Note: the PDK is modified. The flow below ran on IHP SG13G2 with a modified .lib file, in which the cells' delays, pin capacitances and power were randomly rescaled. The results are therefore not those of the original IHP SG13G2. The other PDK files (.lef, .gds, wire RC) are unchanged.

## src/rtl/drill_bist_pkg.sv

```systemverilog
// Shared types and constants for the drill self-test engine.
// Latency: n/a (package only).
// Backpressure: n/a (package only).
package drill_bist_pkg;

    typedef enum logic [1:0] {
        S_IDLE    = 2'd0,
        S_APPLY   = 2'd1,
        S_CAPTURE = 2'd2,
        S_DONE    = 2'd3
    } state_t;

    localparam logic [7:0] DEF_POLY   = 8'h07;
    localparam logic [7:0] DEF_GOLDEN = 8'h3F;

    function automatic int clog2(input int v);
        int r;
        r = 0;
        while ((1 << r) < v) r = r + 1;
        return r;
    endfunction

endpackage

```

## src/rtl/drill_sisr.sv

```systemverilog
// Serial-input signature register: one CRC shift per enabled cycle, synchronous clear.
// Latency: signature reflects din one cycle after en.
// Backpressure: none; clr wins over en.
module drill_sisr #(
    parameter int               SIG_W = 8,
    parameter logic [SIG_W-1:0] POLY  = 8'h07
) (
    input  logic             clk,
    input  logic             rst_n,
    input  logic             clr,
    input  logic             en,
    input  logic             din,
    output logic [SIG_W-1:0] sig
);

    logic [SIG_W-1:0] sig_q;
    logic [SIG_W-1:0] sig_d;
    logic             fb;

    always_comb begin
        fb    = sig_q[SIG_W-1] ^ din;
        sig_d = sig_q;
        if (clr) begin
            sig_d = '0;
        end else if (en) begin
            sig_d = {sig_q[SIG_W-2:0], 1'b0} ^ (fb ? POLY : '0);
        end
    end

    always_ff @(posedge clk or negedge rst_n) begin
        if (!rst_n) begin
            sig_q <= '0;
        end else begin
            sig_q <= sig_d;
        end
    end

    assign sig = sig_q;

endmodule

```

## src/rtl/drill_bist.sv

```systemverilog
// drill_bist_ctrl: exhaustive-vector BIST driver/checker with CRC compaction; DRILL_BIST_EXPECT_EN adds per-vector compare.
// Latency: done pulses 2^N_IN*(SETTLE+1) cycles after the start-accept edge.
// Backpressure: start is only honoured in IDLE; all other starts are dropped.
module drill_bist_ctrl
    import drill_bist_pkg::*;
#(
    parameter int                    N_IN   = 3,
    parameter int                    SETTLE = 1,
    parameter int                    SIG_W  = 8,
    parameter logic [SIG_W-1:0]      POLY   = DEF_POLY,
    parameter logic [SIG_W-1:0]      GOLDEN = DEF_GOLDEN,
    parameter logic [(1<<N_IN)-1:0]  EXPECT = 8'h90
) (
    input  logic             clk,
    input  logic             rst_n,
    input  logic             start,
    output logic [N_IN-1:0]  dut_in,
    input  logic             dut_out,
    output logic             busy,
    output logic             done,
    output logic             pass,
    output logic [SIG_W-1:0] signature,
    output logic [N_IN-1:0]  fail_idx,
    output logic             fail_any
);

    localparam int              CW          = (clog2(SETTLE + 1) < 1) ? 1 : clog2(SETTLE + 1);
    localparam logic [CW-1:0]   SETTLE_LAST = CW'(SETTLE - 1);
    localparam logic [N_IN-1:0] LAST_VEC    = {N_IN{1'b1}};

    state_t            state_q, state_d;
    logic [CW-1:0]     cnt_q, cnt_d;
    logic [N_IN-1:0]   dut_in_q, dut_in_d;
    logic              busy_q, busy_d;
    logic              done_q, done_d;
    logic              pass_q, pass_d;
    logic [N_IN-1:0]   fail_idx_q, fail_idx_d;
    logic              fail_any_q, fail_any_d;
    logic              sisr_clr, sisr_en;
    logic [SIG_W-1:0]  sig_w;
    logic [SIG_W-1:0]  sig_next;
    logic              fb;

    drill_sisr #(
        .SIG_W (SIG_W),
        .POLY  (POLY)
    ) u_sisr (
        .clk   (clk),
        .rst_n (rst_n),
        .clr   (sisr_clr),
        .en    (sisr_en),
        .din   (dut_out),
        .sig   (sig_w)
    );

    // Signature after the final capture, so pass is valid in the same cycle as done.
    always_comb begin
        fb       = sig_w[SIG_W-1] ^ dut_out;
        sig_next = {sig_w[SIG_W-2:0], 1'b0} ^ (fb ? POLY : '0);
    end

    always_comb begin
        state_d    = state_q;
        cnt_d      = cnt_q;
        dut_in_d   = dut_in_q;
        busy_d     = busy_q;
        done_d     = 1'b0;
        pass_d     = pass_q;
        fail_idx_d = fail_idx_q;
        fail_any_d = fail_any_q;
        sisr_clr   = 1'b0;
        sisr_en    = 1'b0;
        case (state_q)
            S_IDLE: begin
                if (start) begin
                    sisr_clr   = 1'b1;
                    pass_d     = 1'b0;
                    fail_idx_d = '0;
                    fail_any_d = 1'b0;
                    dut_in_d   = '0;
                    cnt_d      = '0;
                    busy_d     = 1'b1;
                    state_d    = S_APPLY;
                end
            end
            S_APPLY: begin
                if (cnt_q == SETTLE_LAST) begin
                    cnt_d   = '0;
                    state_d = S_CAPTURE;
                end else begin
                    cnt_d = cnt_q + 1'b1;
                end
            end
            S_CAPTURE: begin
                sisr_en = 1'b1;
`ifdef DRILL_BIST_EXPECT_EN
                if (!fail_any_q && (dut_out != EXPECT[dut_in_q])) begin
                    fail_any_d = 1'b1;
                    fail_idx_d = dut_in_q;
                end
`endif
                if (dut_in_q == LAST_VEC) begin
                    done_d  = 1'b1;
                    busy_d  = 1'b0;
                    pass_d  = (sig_next == GOLDEN) && !fail_any_d;
                    state_d = S_DONE;
                end else begin
                    dut_in_d = dut_in_q + 1'b1;
                    state_d  = S_APPLY;
                end
            end
            S_DONE: begin
                state_d = S_IDLE;
            end
            default: state_d = S_IDLE;
        endcase
    end

    always_ff @(posedge clk or negedge rst_n) begin
        if (!rst_n) begin
            state_q    <= S_IDLE;
            cnt_q      <= '0;
            dut_in_q   <= '0;
            busy_q     <= 1'b0;
            done_q     <= 1'b0;
            pass_q     <= 1'b0;
            fail_idx_q <= '0;
            fail_any_q <= 1'b0;
        end else begin
            state_q    <= state_d;
            cnt_q      <= cnt_d;
            dut_in_q   <= dut_in_d;
            busy_q     <= busy_d;
            done_q     <= done_d;
            pass_q     <= pass_d;
            fail_idx_q <= fail_idx_d;
            fail_any_q <= fail_any_d;
        end
    end

`ifndef DRILL_BIST_EXPECT_EN
    // Per-vector expectations only matter when the compare feature is built in.
    logic unused_expect;
    assign unused_expect = ^EXPECT;
`endif

    assign dut_in    = dut_in_q;
    assign busy      = busy_q;
    assign done      = done_q;
    assign pass      = pass_q;
    assign signature = sig_w;
    assign fail_idx  = fail_idx_q;
    assign fail_any  = fail_any_q;

endmodule

```

## config.mk

```make
export PLATFORM = ihp-sg13g2
export DESIGN_NAME = drill_bist_ctrl
export DESIGN_NICKNAME = d
export VERILOG_FILES = /design/src/rtl/drill_bist_pkg.sv /design/src/rtl/drill_sisr.sv /design/src/rtl/drill_bist.sv
export SDC_FILE = /design/constraint.sdc
export NUM_CORES = 1
export LEC_CHECK = 0
export ABC_AREA = 1
export BUFFER_PORTS_ARGS = -buffer_cell sg13g2_buf_1
export CAP_MARGIN = 20
export CORE_AREA = 20 20 83 86
export CTS_CLUSTER_DIAMETER = 200
export DETAILED_ROUTE_END_ITERATION = 8
export DIE_AREA = 0 0 103 106
export GPL_ROUTABILITY_DRIVEN = 1
export LIB_FILES = /design/modified/sg13g2_stdcell_typ_1p20V_25C.lib
export PLACE_DENSITY_LB_ADDON = 0.15
export SLEW_MARGIN = 20
export SYNTH_ARGS = -nofsm -noshare
export SYNTH_HDL_FRONTEND = slang
export SYNTH_HIERARCHICAL = 1
export SYNTH_SLANG_ARGS = --single-unit
```

## constraint.sdc

```tcl
create_clock -name clk -period 0.8 [get_ports clk]
set_clock_uncertainty 0.05 [all_clocks]
set_input_delay 0.12 -clock clk [delete_from_list [all_inputs] [get_ports clk]]
set_output_delay 0.12 -clock clk [all_outputs]
set_load 0.01 [all_outputs]
```

## ihp-sg13g2_excerpts/config.mk

```make
# From ihp-sg13g2/config.mk (excerpt)
# The design's config.mk overrides what is set with ?=.
export DONT_USE_CELLS += \
sg13g2_lgcp_1 \
sg13g2_sighold \
sg13g2_slgcp_1 \
sg13g2_dfrbp_2
export CORE_MARGIN ?= 17.5
export PLACE_DENSITY ?= 0.65
export MIN_ROUTING_LAYER    ?= Metal2
export MAX_ROUTING_LAYER    ?= Metal5
```

## ihp-sg13g2_excerpts/tech.lef

```lef
# From ihp-sg13g2/lef/sg13g2_tech.lef (excerpt)
LAYER Metal1
  TYPE ROUTING ;
  DIRECTION HORIZONTAL ;
  PITCH 0.42 ;
  WIDTH 0.16 ;
END Metal1
LAYER Metal2
  TYPE ROUTING ;
  DIRECTION VERTICAL ;
  PITCH 0.48 ;
  WIDTH 0.20 ;
END Metal2
LAYER Metal3
  TYPE ROUTING ;
  DIRECTION HORIZONTAL ;
  PITCH 0.42 ;
  WIDTH 0.20 ;
END Metal3
LAYER Metal4
  TYPE ROUTING ;
  DIRECTION VERTICAL ;
  PITCH 0.48 ;
  WIDTH 0.20 ;
END Metal4
LAYER Metal5
  TYPE ROUTING ;
  DIRECTION HORIZONTAL ;
  PITCH 0.42 ;
  WIDTH 0.20 ;
END Metal5
# From ihp-sg13g2/lef/sg13g2_stdcell.lef (excerpt)
SITE CoreSite
  CLASS CORE ;
  SIZE 0.48 BY 3.78 ;
END CoreSite
```

## ihp-sg13g2_excerpts/setRC.tcl

```tcl
# From ihp-sg13g2/setRC.tcl (excerpt)
# Resistance in kohm and capacitance in pF, per um of wire. Final timing uses extracted values instead.
set_layer_rc -layer Metal2 -resistance 2.53519E-03 -capacitance 1.69121E-04
set_layer_rc -layer Metal3 -resistance 1.54329E-03 -capacitance 1.82832E-04
set_layer_rc -layer Metal4 -resistance 6.31424E-04 -capacitance 1.66454E-04
set_layer_rc -layer Metal5 -resistance 6.84051E-04 -capacitance 8.57431E-05
set_wire_rc -signal -resistance 2.07259E-03 -capacitance 1.73072E-04
set_wire_rc -clock -resistance 2.48603E-03 -capacitance 1.44812E-04
```

## ihp-sg13g2_excerpts/modified/cells.lib

```liberty
/* modified .lib: these are not the original PDK's values */
/* Excerpt of the modified library that the flow read. Cells: for some kinds of gate, the type with
   the most instances after synthesis of run 1. It also covers part of the worst setup path after
   synthesis of run 1. Delay tables are given for some arcs of that path, cut to the rows and
   columns near its slews and loads. Of an arc's conditions, only those that set its delay on the
   path are kept. Further tables are examples, with their first few index points only. Everything
   else is left out. */
/* /design/modified/sg13g2_stdcell_typ_1p20V_25C.lib (modified) */
library (sg13g2_stdcell_typ_1p20V_25C) {
  delay_model : table_lookup;
  capacitive_load_unit (1,pf);
  leakage_power_unit : "1pW";
  time_unit : "1ns";
  voltage_unit : "1V";
  nom_voltage : 1.2;
  power_lut_template (POWER_7x7ds1) {
    variable_1 : input_transition_time;
    variable_2 : total_output_net_capacitance;
  }
  lu_table_template (TIMING_DELAY_7x7ds1) {
    variable_1 : input_net_transition;
    variable_2 : total_output_net_capacitance;
  }
  power_lut_template (passive_POWER_7x1ds1) {
    variable_1 : input_transition_time;
  }
  cell (sg13g2_a21oi_1) {
    area : 9.072;
    cell_leakage_power : 98.4502;
    pin (Y) {
      direction : "output";
      function : "!((A1*A2)+B1)";
      max_capacitance : 0.3;
      timing () {
        related_pin : "B1";
        timing_sense : negative_unate;
        timing_type : combinational;
        when : "(A1 * !A2)";
        cell_fall (TIMING_DELAY_7x7ds1) {
          index_1 ("0.0186, 0.0966, 0.174");
          index_2 ("0.001, 0.0234");
          values ( \
            "0.0129114, 0.0431248", \
            "0.0255481, 0.0699033", \
            "0.0322726, 0.089911" \
          );
        }
      }
      internal_power () {
        related_pin : "B1";
        rise_power (POWER_7x7ds1) {
          index_1 ("0.0186, 0.0966, 0.174");
          index_2 ("0.001, 0.0234");
          values ( \
            "0.00370403, 0.00444306", \
            "0.00360585, 0.00403202", \
            "0.0038602, 0.00390558" \
          );
        }
      }
    }
    pin (A1) {
      direction : "input";
      capacitance : 0.00295364;
    }
    pin (A2) {
      direction : "input";
      capacitance : 0.0029885;
    }
    pin (B1) {
      direction : "input";
      capacitance : 0.00282072;
    }
  }
  cell (sg13g2_buf_1) {
    area : 7.2576;
    cell_leakage_power : 86.0473;
    pin (X) {
      direction : "output";
      function : "A";
      max_capacitance : 0.3;
      timing () {
        related_pin : "A";
        timing_sense : positive_unate;
        timing_type : combinational;
        cell_rise (TIMING_DELAY_7x7ds1) {
          index_1 ("0.0186, 0.0966, 0.174");
          index_2 ("0.001, 0.0234, 0.039");
          values ( \
            "0.0323056, 0.0749548, 0.103279", \
            "0.0539333, 0.0969982, 0.125369", \
            "0.0674622, 0.111006, 0.139323" \
          );
        }
      }
    }
    pin (A) {
      direction : "input";
      capacitance : 0.0024671;
    }
  }
  cell (sg13g2_dfrbpq_1) {
    area : 48.9888;
    cell_leakage_power : 643.25;
    pin (Q) {
      direction : "output";
      function : "IQ";
      max_capacitance : 0.3;
      timing () {
        related_pin : "CLK";
        timing_sense : non_unate;
        timing_type : rising_edge;
        cell_rise (TIMING_DELAY_7x7ds1) {
          index_1 ("0.0186, 0.0966");
          index_2 ("0.001, 0.0234, 0.039");
          values ( \
            "0.0937872, 0.132934, 0.158923", \
            "0.11633, 0.155821, 0.18188" \
          );
        }
      }
    }
    pin (CLK) {
      direction : "input";
      capacitance : 0.00229883;
      internal_power () {
        rise_power (passive_POWER_7x1ds1) {
          index_1 ("0.0186, 0.0966");
          values ( \
            "0.0152446, 0.0147115" \
          );
        }
      }
    }
    pin (D) {
      direction : "input";
      capacitance : 0.00117828;
    }
    pin (RESET_B) {
      direction : "input";
      capacitance : 0.00422193;
    }
    ff (IQ,IQN) {
      clear : "RESET_B'";
      clocked_on : "CLK";
      next_state : "D";
    }
  }
  cell (sg13g2_inv_1) {
    area : 5.4432;
    cell_leakage_power : 39.062;
    pin (Y) {
      direction : "output";
      function : "!(A)";
      max_capacitance : 0.3;
      timing () {
        related_pin : "A";
        timing_sense : negative_unate;
        timing_type : combinational;
        cell_rise (TIMING_DELAY_7x7ds1) {
          index_1 ("0.0186, 0.0966, 0.174");
          index_2 ("0.001, 0.0234");
          values ( \
            "0.0154235, 0.0636727", \
            "0.0298751, 0.0955342", \
            "0.0370945, 0.120773" \
          );
        }
      }
    }
    pin (A) {
      direction : "input";
      capacitance : 0.00344094;
    }
  }
  cell (sg13g2_inv_2) {
    area : 7.2576;
    pin (Y) {
      direction : "output";
      function : "!(A)";
      max_capacitance : 0.6;
      timing () {
        related_pin : "A";
        timing_sense : negative_unate;
        timing_type : combinational;
        cell_fall (TIMING_DELAY_7x7ds1) {
          index_1 ("0.0186, 0.0966");
          index_2 ("0.001, 0.0468");
          values ( \
            "0.0129771, 0.0537502", \
            "0.0256636, 0.0879368" \
          );
        }
      }
    }
    pin (A) {
      direction : "input";
      capacitance : 0.00680986;
    }
  }
  cell (sg13g2_nand2_1) {
    area : 7.2576;
    cell_leakage_power : 72.3086;
    pin (Y) {
      direction : "output";
      function : "!(A*B)";
      max_capacitance : 0.3;
      timing () {
        related_pin : "A";
        timing_sense : negative_unate;
        timing_type : combinational;
        cell_rise (TIMING_DELAY_7x7ds1) {
          index_1 ("0.0186, 0.0966, 0.174");
          index_2 ("0.001, 0.0234");
          values ( \
            "0.01772, 0.067751", \
            "0.0340904, 0.10102", \
            "0.0422599, 0.12738" \
          );
        }
      }
      internal_power () {
        related_pin : "B";
        rise_power (POWER_7x7ds1) {
          index_1 ("0.0186, 0.0966");
          index_2 ("0.001, 0.0234");
          values ( \
            "0.00255114, 0.0027441", \
            "0.00235163, 0.00256606" \
          );
        }
      }
    }
    pin (A) {
      direction : "input";
      capacitance : 0.00297251;
    }
    pin (B) {
      direction : "input";
      capacitance : 0.00306746;
    }
  }
  cell (sg13g2_nor2_1) {
    area : 7.2576;
    cell_leakage_power : 82.0943;
    pin (Y) {
      direction : "output";
      function : "!(A+B)";
      max_capacitance : 0.3;
    }
    pin (A) {
      direction : "input";
      capacitance : 0.00337515;
    }
    pin (B) {
      direction : "input";
      capacitance : 0.00324016;
    }
  }
  cell (sg13g2_nor2_2) {
    area : 10.8864;
    pin (Y) {
      direction : "output";
      function : "!(A+B)";
      max_capacitance : 0.3;
      timing () {
        related_pin : "A";
        timing_sense : negative_unate;
        timing_type : combinational;
        cell_fall (TIMING_DELAY_7x7ds1) {
          index_1 ("0.0966, 0.174, 0.3294");
          index_2 ("0.001, 0.0234, 0.039");
          values ( \
            "0.0308006, 0.0579386, 0.0716247", \
            "0.039746, 0.0754664, 0.0926623", \
            "0.0517512, 0.101139, 0.123944" \
          );
        }
      }
      timing () {
        related_pin : "B";
        timing_sense : negative_unate;
        timing_type : combinational;
        cell_rise (TIMING_DELAY_7x7ds1) {
          index_1 ("0.0186, 0.0966");
          index_2 ("0.0234, 0.039, 0.0648");
          values ( \
            "0.0625698, 0.0913342, 0.138449", \
            "0.0839425, 0.113353, 0.160798" \
          );
        }
      }
    }
    pin (A) {
      direction : "input";
      capacitance : 0.00644169;
    }
    pin (B) {
      direction : "input";
      capacitance : 0.0062208;
    }
  }
  cell (sg13g2_nor2b_1) {
    area : 9.072;
    pin (Y) {
      direction : "output";
      function : "!(A+!B_N)";
      max_capacitance : 0.3;
      timing () {
        related_pin : "B_N";
        timing_sense : positive_unate;
        timing_type : combinational;
        cell_rise (TIMING_DELAY_7x7ds1) {
          index_1 ("0.0186, 0.0966");
          index_2 ("0.001, 0.0234");
          values ( \
            "0.0452911, 0.128015", \
            "0.0664203, 0.149301" \
          );
        }
      }
    }
    pin (A) {
      direction : "input";
      capacitance : 0.00324506;
    }
    pin (B_N) {
      direction : "input";
      capacitance : 0.00251518;
    }
  }
  cell (sg13g2_nor3_2) {
    area : 16.3296;
    pin (Y) {
      direction : "output";
      function : "!(A+B+C)";
      max_capacitance : 0.6;
      timing () {
        related_pin : "C";
        timing_sense : negative_unate;
        timing_type : combinational;
        cell_rise (TIMING_DELAY_7x7ds1) {
          index_1 ("0.0186, 0.0966");
          index_2 ("0.001, 0.0468");
          values ( \
            "0.0291677, 0.159721", \
            "0.0438023, 0.178189" \
          );
        }
      }
    }
    pin (A) {
      direction : "input";
      capacitance : 0.00639326;
    }
    pin (B) {
      direction : "input";
      capacitance : 0.0063845;
    }
    pin (C) {
      direction : "input";
      capacitance : 0.00618475;
    }
  }
  cell (sg13g2_o21ai_1) {
    area : 9.072;
    cell_leakage_power : 153.234;
    pin (Y) {
      direction : "output";
      function : "!((A1+A2)*B1)";
      max_capacitance : 0.3;
      timing () {
        related_pin : "A1";
        timing_sense : negative_unate;
        timing_type : combinational;
        cell_rise (TIMING_DELAY_7x7ds1) {
          index_1 ("0.0186, 0.0966, 0.174");
          index_2 ("0.001, 0.0234");
          values ( \
            "0.0501311, 0.16772", \
            "0.0715112, 0.192024", \
            "0.085413, 0.212824" \
          );
        }
      }
    }
    pin (A1) {
      direction : "input";
      capacitance : 0.0028321;
    }
    pin (A2) {
      direction : "input";
      capacitance : 0.0028061;
    }
    pin (B1) {
      direction : "input";
      capacitance : 0.00269609;
    }
  }
  cell (sg13g2_tielo) {
    area : 7.2576;
    cell_leakage_power : 57.2695;
    pin (L_LO) {
      direction : "output";
      function : "0";
    }
  }
  cell (sg13g2_xnor2_1) {
    area : 14.5152;
    cell_leakage_power : 132.442;
    pin (Y) {
      direction : "output";
      function : "!(A^B)";
      max_capacitance : 0.3;
      timing () {
        related_pin : "A";
        timing_sense : non_unate;
        timing_type : combinational;
        cell_rise (TIMING_DELAY_7x7ds1) {
          index_1 ("0.0186, 0.0966, 0.174");
          index_2 ("0.001, 0.0234, 0.039");
          values ( \
            "0.0326377, 0.111849, 0.165808", \
            "0.0491627, 0.13115, 0.185327", \
            "0.0594283, 0.14782, 0.202466" \
          );
        }
      }
    }
    pin (A) {
      direction : "input";
      capacitance : 0.00590288;
    }
    pin (B) {
      direction : "input";
      capacitance : 0.00534273;
    }
  }
}
```

Results with the modified .lib:
---- The excerpt's cells in the synthesized netlist of run 1 ----
instances and area
  library cell     number  area of all instances (um2)
  dfrbpq_1         16      783.8
  inv_1            14      76.2
  nand2_1          11      79.8
  a21oi_1          10      90.7
  o21ai_1          6       54.4
  nor2_1           6       43.5
  nor2_2           5       54.4
  xnor2_1          4       58.1
  nor2b_1          4       36.3
  buf_1            4       29.0
  nor3_2           2       32.7
  inv_2            2       14.5
  tielo            1       7.3
  other types (3)  4       38.1
  total            89      1398.9

---- Slew, load and delay along the worst setup path after synthesis of run 1 ----
No wires, ideal clock.
start of the path
  path type ............................... in2reg
  input arrival ........................... 0.1200 ns
arcs
  library cell  timing arc  transitions  input slew (ns)  fanout  load (pF)  arc delay (ns)  output arrival (ns)
  inv_2         A->Y        rise->fall   0.0000           2       0.0089     0.0161          0.1361
  nor3_2        C->Y        fall->rise   0.0124           7       0.0312     0.1138          0.2500
  nor2_2        A->Y        rise->fall   0.1433           3       0.0124     0.0526          0.3026
  nor2_2        B->Y        fall->rise   0.0343           8       0.0237     0.0674          0.3700
  nor2b_1       B_N->Y      rise->rise   0.0727           1       0.0029     0.0669          0.4369
  a21oi_1       B1->Y       rise->fall   0.0322           1       0.0034     0.0186          0.4555
  inv_1         A->Y        fall->rise   0.0275           1       0.0012     0.0174          0.4730
end of the path
  arrival time ............................ 0.4730 ns
  required time ........................... 0.6823 ns
  slack ................................... 0.2093 ns

Results with the modified .lib:
==> results of run 1 <==
==> critical path, cell delays in order, from the launching register on <==
cell and delay [ns]:
dfrbpq_1 0.13, nor3_2 0.13, nor2_2 0.05, nor2_2 0.09
nor2b_1 0.08, a21oi_1 0.02, inv_1 0.02
==> layout by cell type, fill, tap and decap left out <==
master	instances
buf_1	20
dfrbpq_1	16
inv_1	14
nand2_1	11
a21oi_1	10
nor2_1	6
o21ai_1	6
nor2_2	5
buf_2	5
xnor2_1	4
nor2b_1	4
tielo	4
inv_2	2
nand3_1	2
nor3_2	2
inv_4	1
nand2b_1	1
==> per-layer routing <==
layer	global-route usage, %	share of wire, %	vias to the layer above
Metal1	-	-	329
Metal2	8.69	53	241
Metal3	5.73	47	0
Metal4	0	0	0
Metal5	0	0	-
==> cells in the mapped netlist (all sizes together) <==
cell type	n	area (sq um)
a21oi	10	90.7
nor3	2	32.7
o21ai	6	54.4
nor2b	4	36.3
dfrbpq	16	784
tielo	1	7.26
inv	17	102
buf	4	29.0
nand2	11	79.8
nand3	2	18.1
nor2	11	98.0
nand2b	1	9.07
xnor2	4	58.1
==> power by group <==
part | internal (W) | total (W) | switching (W)
clock network | 0.000205 | 0.000359 | 0.000154
registers | 0.00209 | 0.00227 | 0.000182
logic | 0.000472 | 0.000962 | 0.000491
==> cell families (layout without fill, tap and decap cells) <==
family / Yosys count / count (layout) / share of synthesized area, %
xor+xnor: 4 / 4 / 4.15
other cells: 1 / 4 / 0.519
flops: 16 / 16 / 56.0
buf+inv: 21 / 42 / 9.34
simple gates: 31 / 31 / 19.6
compound gates: 16 / 16 / 10.4
==> worst paths after layout <==
check,end,depth (start not counted)
worst max-delay path,u_sisr/sig[0]$_DFFE_PN0P_,6
worst min-delay path,busy$_DFFE_PN0P_,1
worst max register to register,u_sisr/sig[0]$_DFFE_PN0P_,6
worst min register to register,state_q[0]$_DFFE_PN0P_,1
max in group asynchronous,dut_in[2]$_DFFE_PN0P_,2
min in group clk,state_q[0]$_DFFE_PN0P_,3
==> final cells by class <==
class	count	area, sq um
flip-flops and latches	16	784
multi-input cells	51	477
fillers	252	2190
inverters	17	102
tie cells	4	29.0
clock buffers	5	45.4
repair buffers	20	145
==> sequential cells by signal, summed over array words and instances, names as in the netlist <==
| signal | count |
|---|---|
| state_q | 2 |
| done | 1 |
| busy | 1 |
| pass | 1 |
| dut_in | 3 |
| u_sisr/sig | 8 |
==> stage by stage <==
| stage | std cells | worst slack (ns) | hold slack, ns |
|---|---|---|---|
| after global placement | 108 | 0.141 | 0.118 |
| after global routing | 113 | 0.125 | 0.0624 |
| after detailed placement | 108 | 0.135 | 0.119 |
| after CTS | 113 | 0.176 | 0.0689 |
| final | 113 | 0.180 | 0.0722 |
| after floorplan | 92 | 0.209 | 0.108 |
==> results.md, run 1 <==
* Metal3 wire length at ~1.1 mm
* Number of distinct library cells after synthesis at 16
* IO Count at 22
* Layout overhead on the synthesized area at 13.1%
* Slew HR at approximately 95%
* Tcrit/Tclk final at between 70% and 80%
* Sequential fraction of the synthesis area at a little under three fifths
* Overall Global Routing Usage at under 10%
* TritonCTS buffer count at 5
* Util after Layout at between 40% and 50%
* Share of layout cells above drive strength 1 at between 10% and 20%
* Post-Route WL at 2.33 mm
* Yosys reg bits at 16
* Final setup vio count at 0
* Vias/cell at approximately 5.0
* WS Path Type: reg2reg
* Syn Area/Cell at around 16 sq um
* Worst skew pair latency at around 0.11 ns
* CTS Sinks at 16
* Initial DRC Count at 33
* Worst reg2reg startpoint: state_q[0]$_DFFE_PN0P_
* Initial core utilization at a little under two fifths
* GRT overflow at 0
* DR WL Metal4 at 0 microns
* Post-route ant nets at 0
* Status: finished clean
* Crit end category: register
* CTS tree: done
* CP startpoint kind: register
* Final hold vios at 0
* Measured slew at the worst slew-check pin at between 0.1 and 0.15 ns
* H-tree Lvls at 2
* VDD IR-drop max at 14.5 mV
* Synth Warn # at 4
* Postcts setup bufs at 0
* Die width at a little over 100 microns
* Pre-Repair DR Iteration Count at 2
* Max_cap viols at 0
* Row cnt at 16
* TNS Setup at 0 ns
* Vias in the first global route at ~640
* Final nets at between 100 and 150
* Hold Path Class: in2async
* DR WL/cell at 20.7 microns
* Inserted Diodes at 0
* Post-Syn Area at roughly 1400 sq um
* P_leak at roughly 140 nW
* Clock Path Buffers at 2
* Die H at approximately 110 microns
* Clk pin slew, worst setup/hold paths at approximately 0.03 ns
* Worst endpoint data arrival time at between 0.6 and 0.7 ns
* Root buffer cell: buf_2
* Die ar. at about 11000 sq um
* Hold-fix buffers at CTS at 0
* Power Density at ~2300 nW/um^2
* Largest net degree at the start of global routing at 9
* Pwr Total at 0.00359 W
* GPL Wtd Cong at slightly below 0.5
* # DRC at 0
* Fin area at approximately 1600 sq um
* CTS resizes at 0
* Reg2Reg Setup Slack at between 0.15 and 0.2 ns
* Placeable Area at approximately 3800 sq um
* Crit-path max FO at 8
* Total vias in the final route at 570
* WP data required at approximately 0.80 ns
* Min cycle time layout at about 0.62 ns
* Post-DP HPWL at 1.86 mm
* Mapped Cells at 89
* Crit. Startpoint: state_q[0]$_DFFE_PN0P_
* RSZ-0062 raised after global routing: false
* Port Buffer Count at 17
* Tap cells at 0
* Max-slew violations at 0
* Maximum clock frequency at between 1.5 and 2 GHz
* Initial antenna violation count at 0
* First-pass GRT wire length at 3.92 mm
* DRT Metal2 WL at between 1 and 1.5 mm
* Max-fanout violation count at 0
* Dpl cell area at around 1500 sq um
Note: power is estimated with default switching activity, not from simulation.
==> run 2, diff against run 1 <==
ABC_AREA = 0   (was 1)
Results with the modified .lib:
==> results.md, run 2 <==
* Status: finished clean
* Max-slew violations at 0 (unchanged)
* Synth Warn # at 4 (unchanged)
* Fin area at 1580 sq um (-0.12%)
* Post-Syn Area at 1410 sq um (+1.0%)
* Share of layout cells above drive strength 1 at 10.5% (-2.8 points)
* P_leak at 139 nW (about the same)
* Critical-path top delay cell: or4_1
* Number of distinct library cells after synthesis at 27 (+11)
* CTS tree: done
* Min cycle time layout at 0.716 ns (+0.0959 ns)
* Inserted Diodes at 0 (unchanged)
* Util after Layout at 41.9% (-0.048 points)
* Count leader, synth: dfrbpq_1
* VDD IR-drop max at 13.0 mV (-10%)
* CP top delay family: simple AND/OR/NAND/NOR gates
* Commonest non-fill, non-tap cell in the layout: buf_1
* Final setup vio count at 0 (unchanged)
* Mapped Cells at 78 (-12%)
* Max_cap viols at 0 (unchanged)
* Final hold vios at 0 (unchanged)
* WP data required at 0.79 ns (about the same)
* Footprint of the multi-input gates at 508 sq um (+6.5%)
* # DRC at 0 (unchanged)
* Pre-Repair DR Iteration Count at 4 (+2)
* Port Buffer Count at 17 (unchanged)
* TritonCTS buffer count at 5 (unchanged)
* Primary FF master, synth: dfrbpq_1
* CTS resizes at 0 (unchanged)
* Flip-flop and latch area at 784 sq um (unchanged)
* CP max stage delay at 0.18 ns (+0.05 ns)
* Synth top cells by count: dfrbpq_1, nand2_1, a21oi_1
* CTS Sinks at 16 (unchanged)
* DR WL Metal4 at 0 microns (unchanged)
* Most frequent cells in the layout: buf_1, dfrbpq_1, nand2_1
* DRT Metal2 WL at 1.16 mm (-6.3%)
* Postcts setup bufs at 0 (unchanged)
* Die H at 106 microns (unchanged)
* Power Density at 2160 nW/um^2 (-4.7%)
* Fillers at 248 (-1.6%)
* DR WL/cell at 22.3 microns (+8.0%)
* Dpl cell area at 1530 sq um (-0.12%)
* Die width at 103 microns (unchanged)
* TNS Setup at 0 ns (unchanged)
* Buf+Inv Stages, Crit Path at 2 (+1)
* Yosys reg bits at 16 (unchanged)
* Max-fanout violation count at 0 (unchanged)
* Crit end category: register
* Clk pin slew, worst setup/hold paths at 0.03 ns (about the same)
* Largest net degree at the start of global routing at 9 (unchanged)
* Clock Path Buffers at 2 (unchanged)
* Largest cells by area after synthesis: dfrbpq_1, nand2_1, a21oi_1, buf_16, nand3_1
* Vias/cell at 5.47 (+8.4%)
* Initial core utilization at 37.5% (+0.38 points)
* Crit-path max FO at 8 (unchanged)
* Tap cells at 0 (unchanged)
* Measured slew at the worst slew-check pin at 0.127 ns (-0.00238 ns)
* Post-DP HPWL at 1.87 mm (+0.62%)
* Sequential fraction of the synthesis area at 55.5% (-0.58 points)
* GRT overflow at 0 (unchanged)
* Final nets at 111 (-6.7%)
* WS Path Type: reg2reg
* Syn Area/Cell at 18.1 sq um (+15%)
* Post-route ant nets at 0 (unchanged)
* Vias in the first global route at 616 (-3.1%)
* Pwr Total at 0.00342 W (-4.8%)
* Row cnt at 16 (unchanged)
* Maximum clock frequency at 1.40 GHz (-13%)
* Initial DRC Count at 16 (-52%)
* Post-Route WL at 2.34 mm (+0.34%)
* Worst skew pair latency at 0.11 ns (about the same)
* Root buffer cell: buf_2
* Placeable Area at 3770 sq um (unchanged)
* H-tree Lvls at 2 (unchanged)
* RSZ-0062 raised after global routing: false
* GPL Wtd Cong at 0.488 (-0.33%)
* First-pass GRT wire length at 3.76 mm (-4.2%)
* IO Count at 22 (unchanged)
* Layout overhead on the synthesized area at 11.8%
* Hold-fix buffers at CTS at 0 (unchanged)
* Worst endpoint data arrival time at 0.71 ns (+0.09 ns)
* Share of the synthesized area in the top cell type at 55.5% (-0.58 points)
* Overall Global Routing Usage at 3.41% (-0.087 points)
* Total vias in the final route at 574 (+0.70%)
* Die ar. at 10900 sq um (unchanged)
* CP startpoint kind: register
* Max reg flops at 8 (unchanged)
* Leading area contributor after synthesis: dfrbpq_1
* Tcrit/Tclk final at 89.5% (+12 points)
* Crit-path cells: nor2b_2 > buf_1 > inv_4 > or4_1 > nand3_1
* Slew HR at 95.0% (+0.095 points)
* Hold Path Class: in2reg
* Metal3 wire length at 1.19 mm (+7.8%)
* Initial antenna violation count at 0 (unchanged)
-- run 2: stage by stage --
stage / hold slack [ns] / worst slack [ns] / instances
floorplan: 0.108 / 0.112 / 81
global placement: 0.118 / 0.103 / 100
detailed placement: 0.121 / 0.0870 / 100
CTS: 0.0775 / 0.0815 / 105
global route: 0.0811 / 0.0283 / 105
finish: 0.0832 / 0.0841 / 105
-- run 2: per-layer routing --
metal | vias up | share of wire, % | GRT usage [%]
Metal1 | 324 | - | -
Metal2 | 250 | 49 | 8.14
Metal3 | 0 | 51 | 5.83
Metal4 | 0 | 0 | 0
Metal5 | - | 0 | 0
-- run 2: area by class of cell --
type | instances | share of cell area, %
clock buffer | 5 | 2.87
inverter | 6 | 2.53
multi-input combinational | 50 | 32.1
sequential | 16 | 49.6
tie | 4 | 1.84
timing repair buffer | 24 | 11.0
-- run 2: power by group --
group | internal, W | switching [W] | total, W
logic | 0.000498 | 0.000407 | 0.000905
clock network | 0.000205 | 0.000157 | 0.000363
registers | 0.00199 | 0.000159 | 0.00215
-- run 2: tightest hold or removal path, stage by stage --
cell and delay (ns):
buf_1 0.03, inv_1 0.04, a21oi_1 0.03
-- run 2: worst paths after layout --
kind                                        startpoint                         to  slack [ns]  depth (start not counted)
worst max register to register  state_q[1]$_DFFE_PN0P_  u_sisr/sig[2]$_DFFE_PN0P_        0.08                          5
max in group asynchronous                        rst_n           pass$_DFFE_PN0P_        0.43                          2
worst min-delay path                             start     state_q[0]$_DFFE_PN0P_        0.08                          3
worst max-delay path            state_q[1]$_DFFE_PN0P_  u_sisr/sig[2]$_DFFE_PN0P_        0.08                          5
min in group asynchronous                        rst_n  u_sisr/sig[5]$_DFFE_PN0P_        0.11                          1
worst min register to register  state_q[0]$_DFFE_PN0P_     state_q[0]$_DFFE_PN0P_        0.12                          1
-- run 2: cells by family after synthesis --
kind of cell / count (synthesis) / share of synthesized area [%]
AOI/OAI and AO/OA: 12 / 8.47
buffers and inverters: 11 / 8.09
xor gates and xnor gates: 3 / 3.08
other: 1 / 0.513
and+or+nand+nor: 33 / 21.7
DFF: 16 / 55.5
muxes: 2 / 2.70
==> run 3, diff against run 2 <==
ABC_AREA = 1   (was 0)
RECOVER_POWER = 100   (was not set)
Results with the modified .lib:
==> results.md, run 3 (synthesized netlist as in run 1, its figures left out) <==
* Die width at 103 microns (unchanged)
* Switch share at 22.5% (+1.3 points)
* Slew HR at 94.2% (-0.74 points)
* TNS Setup at 0 ns (unchanged)
* Vias in the first global route at 636 (+3.2%)
* Clock power frac at 10.2% (-0.4 points)
* Final WS setup at 0.145 ns (+0.0606 ns)
* Placeable Area at 3770 sq um (unchanged)
* Metal3 wire length at 1.10 mm (-7.5%)
* Row cnt at 16 (unchanged)
* Measured slew at the worst slew-check pin at 0.145 ns (+0.0186 ns)
* CTS tree: done
* Footprint of the multi-input gates at 459 sq um (-9.6%)
* GRT overflow at 0 (unchanged)
* Largest net degree at the start of global routing at 9 (unchanged)
* VDD IR-drop max at 14.5 mV (+11%)
* Inserted Diodes at 0 (unchanged)
* Pint at 0.00274 W (+1.7%)
* Vias/cell at 5.04 (-7.7%)
* Reg2reg path depth at 7 (+2)
* CTS Sinks at 16 (unchanged)
* Postcts setup bufs at 0 (unchanged)
* Final hold vios at 0 (unchanged)
* Max-slew violations at 0 (unchanged)
* Flip-flop and latch area at 784 sq um (unchanged)
* P_leak at 140 nW (+1.1%)
* DR WL/cell at 20.6 microns (-7.8%)
* Placed Cells at 108 (+8.0%)
* Crit end category: register
* Pre-Repair DR Iteration Count at 2 (-2)
* Overall Global Routing Usage at 3.50% (+0.087 points)
* # DRC at 0 (unchanged)
* Layout Cells excl Fill at 113 (+7.6%)
* Initial antenna violation count at 0 (unchanged)
* Maximum clock frequency at 1.53 GHz (+9.2%)
* Total vias in the final route at 570 (-0.70%)
* Status: finished clean
* TritonCTS buffer count at 5 (unchanged)
* Initial DRC Count at 34 (+18)
* Hold-fix buffers at CTS at 0 (unchanged)
* Max_cap viols at 0 (unchanged)
* Hold Path Class: in2async
* RSZ-0062 raised after global routing: false
* Switch Pwr at 0.000795 W (+9.9%)
* Port Buffer Count at 17 (unchanged)
* Post-Place Worst Slack at 0.135 ns (+0.0480 ns)
* Clock Path Buffers at 2 (unchanged)
* Final nets at 119 (+7.2%)
* WS Path Type: reg2reg
* Max Used Layer: Metal3
* FF-to-FF End: u_sisr/sig[0]$_DFFE_PN0P_
* Reg2Reg Setup Slack at 0.14 ns (+0.06 ns)
* Clk pin slew, worst setup/hold paths at 0.03 ns (about the same)
* Most frequent cells in the layout: buf_1, inv_1, dfrbpq_1
* Post-DP HPWL at 1.86 mm (-0.61%)
* DRT Metal2 WL at 1.23 mm (+6.1%)
* CP startpoint kind: register
* Min cycle time layout at 0.655 ns (-0.0606 ns)
* IO Count at 22 (unchanged)
* Pwr Total at 0.00354 W (+3.4%)
* Worst reg2reg startpoint: state_q[1]$_DFFE_PN0P_
* Post-Route WL at 2.33 mm (-0.73%)
* Post-route ant nets at 0 (unchanged)
* DR WL Metal4 at 0 microns (unchanged)
* WP data required at 0.80 ns (about the same)
* Initial core utilization at 37.1% (-0.38 points)
* Power Density at 2270 nW/um^2 (+5.0%)
* First-pass GRT wire length at 3.92 mm (+4.4%)
* Tap cells at 0 (unchanged)
* Root buffer cell: buf_2
* Part of the power in registers at 63.8% (+0.9 points)
* H-tree Lvls at 2 (unchanged)
* Die H at 106 microns (unchanged)
* Gate power share at 26.0% (-0.5 points)
* Worst skew pair latency at 0.11 ns (about the same)
* Tcrit/Tclk final at 81.9% (-7.6 points)
* Die ar. at 10900 sq um (unchanged)
* Crit-path max FO at 8 (unchanged)
* Final setup vio count at 0 (unchanged)
* GPL Wtd Cong at 0.490 (+0.33%)
* Fillers at 252 (+1.6%)
* Layout overhead on the synthesized area at 11.3%
* Max-fanout violation count at 0 (unchanged)
* CTS resizes at 0 (unchanged)
* Share of layout cells above drive strength 1 at 7.96% (-2.5 points)
* Worst endpoint data arrival time at 0.65 ns (-0.06 ns)
* Max reg flops at 8 (unchanged)
* Commonest non-fill, non-tap cell in the layout: buf_1
-- run 3: changes by cell type in the layout (fill, tap and decap cells not counted), moves of 3 or more --
| cell | delta |
|---|---|
| a21o_1 | -3 |
| inv_1 | +12 |
| o21ai_1 | +6 |
| nor2b_1 | +3 |
| nand3_1 | -3 |
| buf_1 | -4 |
| nor2_1 | +8 |
-- run 3: metrics by stage --
step                      cell area, sq um  hold WS (ns)  utilization [%]
after global placement                1540         0.118             40.7
after global routing                  1560        0.0624             41.3
after detailed placement              1540         0.119             40.7
after floorplan                       1420         0.108                -
final                                 1560        0.0722             41.3
after CTS                             1580        0.0689             41.9
-- run 3: final cells by class --
class	count	share of cell area, %
clock buffer	5	2.91
inverter	17	6.06
tie	4	1.86
multi-input combinational	51	29.5
sequential	16	50.3
timing repair buffer	20	9.32
-- run 3: worst max-delay path by stage --
| stage | from | to | slack [ns] | cells after the start |
|---|---|---|---|---|
| after global placement | start | u_sisr/sig[0]$_DFFE_PN0P_ | 0.14 | 8 |
| after detailed placement | start | u_sisr/sig[0]$_DFFE_PN0P_ | 0.13 | 8 |
| final | state_q[1]$_DFFE_PN0P_ | u_sisr/sig[0]$_DFFE_PN0P_ | 0.14 | 7 |
| after CTS | state_q[0]$_DFFE_PN0P_ | u_sisr/sig[0]$_DFFE_PN0P_ | 0.18 | 6 |
| after floorplan | start | u_sisr/sig[0]$_DFFE_PN0P_ | 0.21 | 7 |
| after global routing | state_q[1]$_DFFE_PN0P_ | u_sisr/sig[0]$_DFFE_PN0P_ | 0.08 | 7 |
-- run 3: critical path: stages, from the launching register on --
cell	delay (ns)
dfrbpq_1	0.11
inv_1	0.04
nor2_1	0.12
nor2_1	0.06
nor2_2	0.09
nor2b_1	0.08
a21oi_1	0.02
inv_1	0.02
-- run 3: routing by layer --
metal / GRT usage [%] / vias to the layer above
Metal4: 0 / 0
Metal3: 5.73 / 0
Metal1: - / 328
Metal5: 0 / -
Metal2: 8.69 / 242
-- run 3: power by group through the flow --
stage	logic, W	clock network [W]	registers (W)
after floorplan	0.000618	0	0.00231
after detailed placement	0.000982	0	0.00229
final	0.000920	0.000359	0.00226
after CTS	0.000989	0.000367	0.00228
after global placement	0.000978	0	0.00228
after global routing	0.00106	0.000400	0.00229
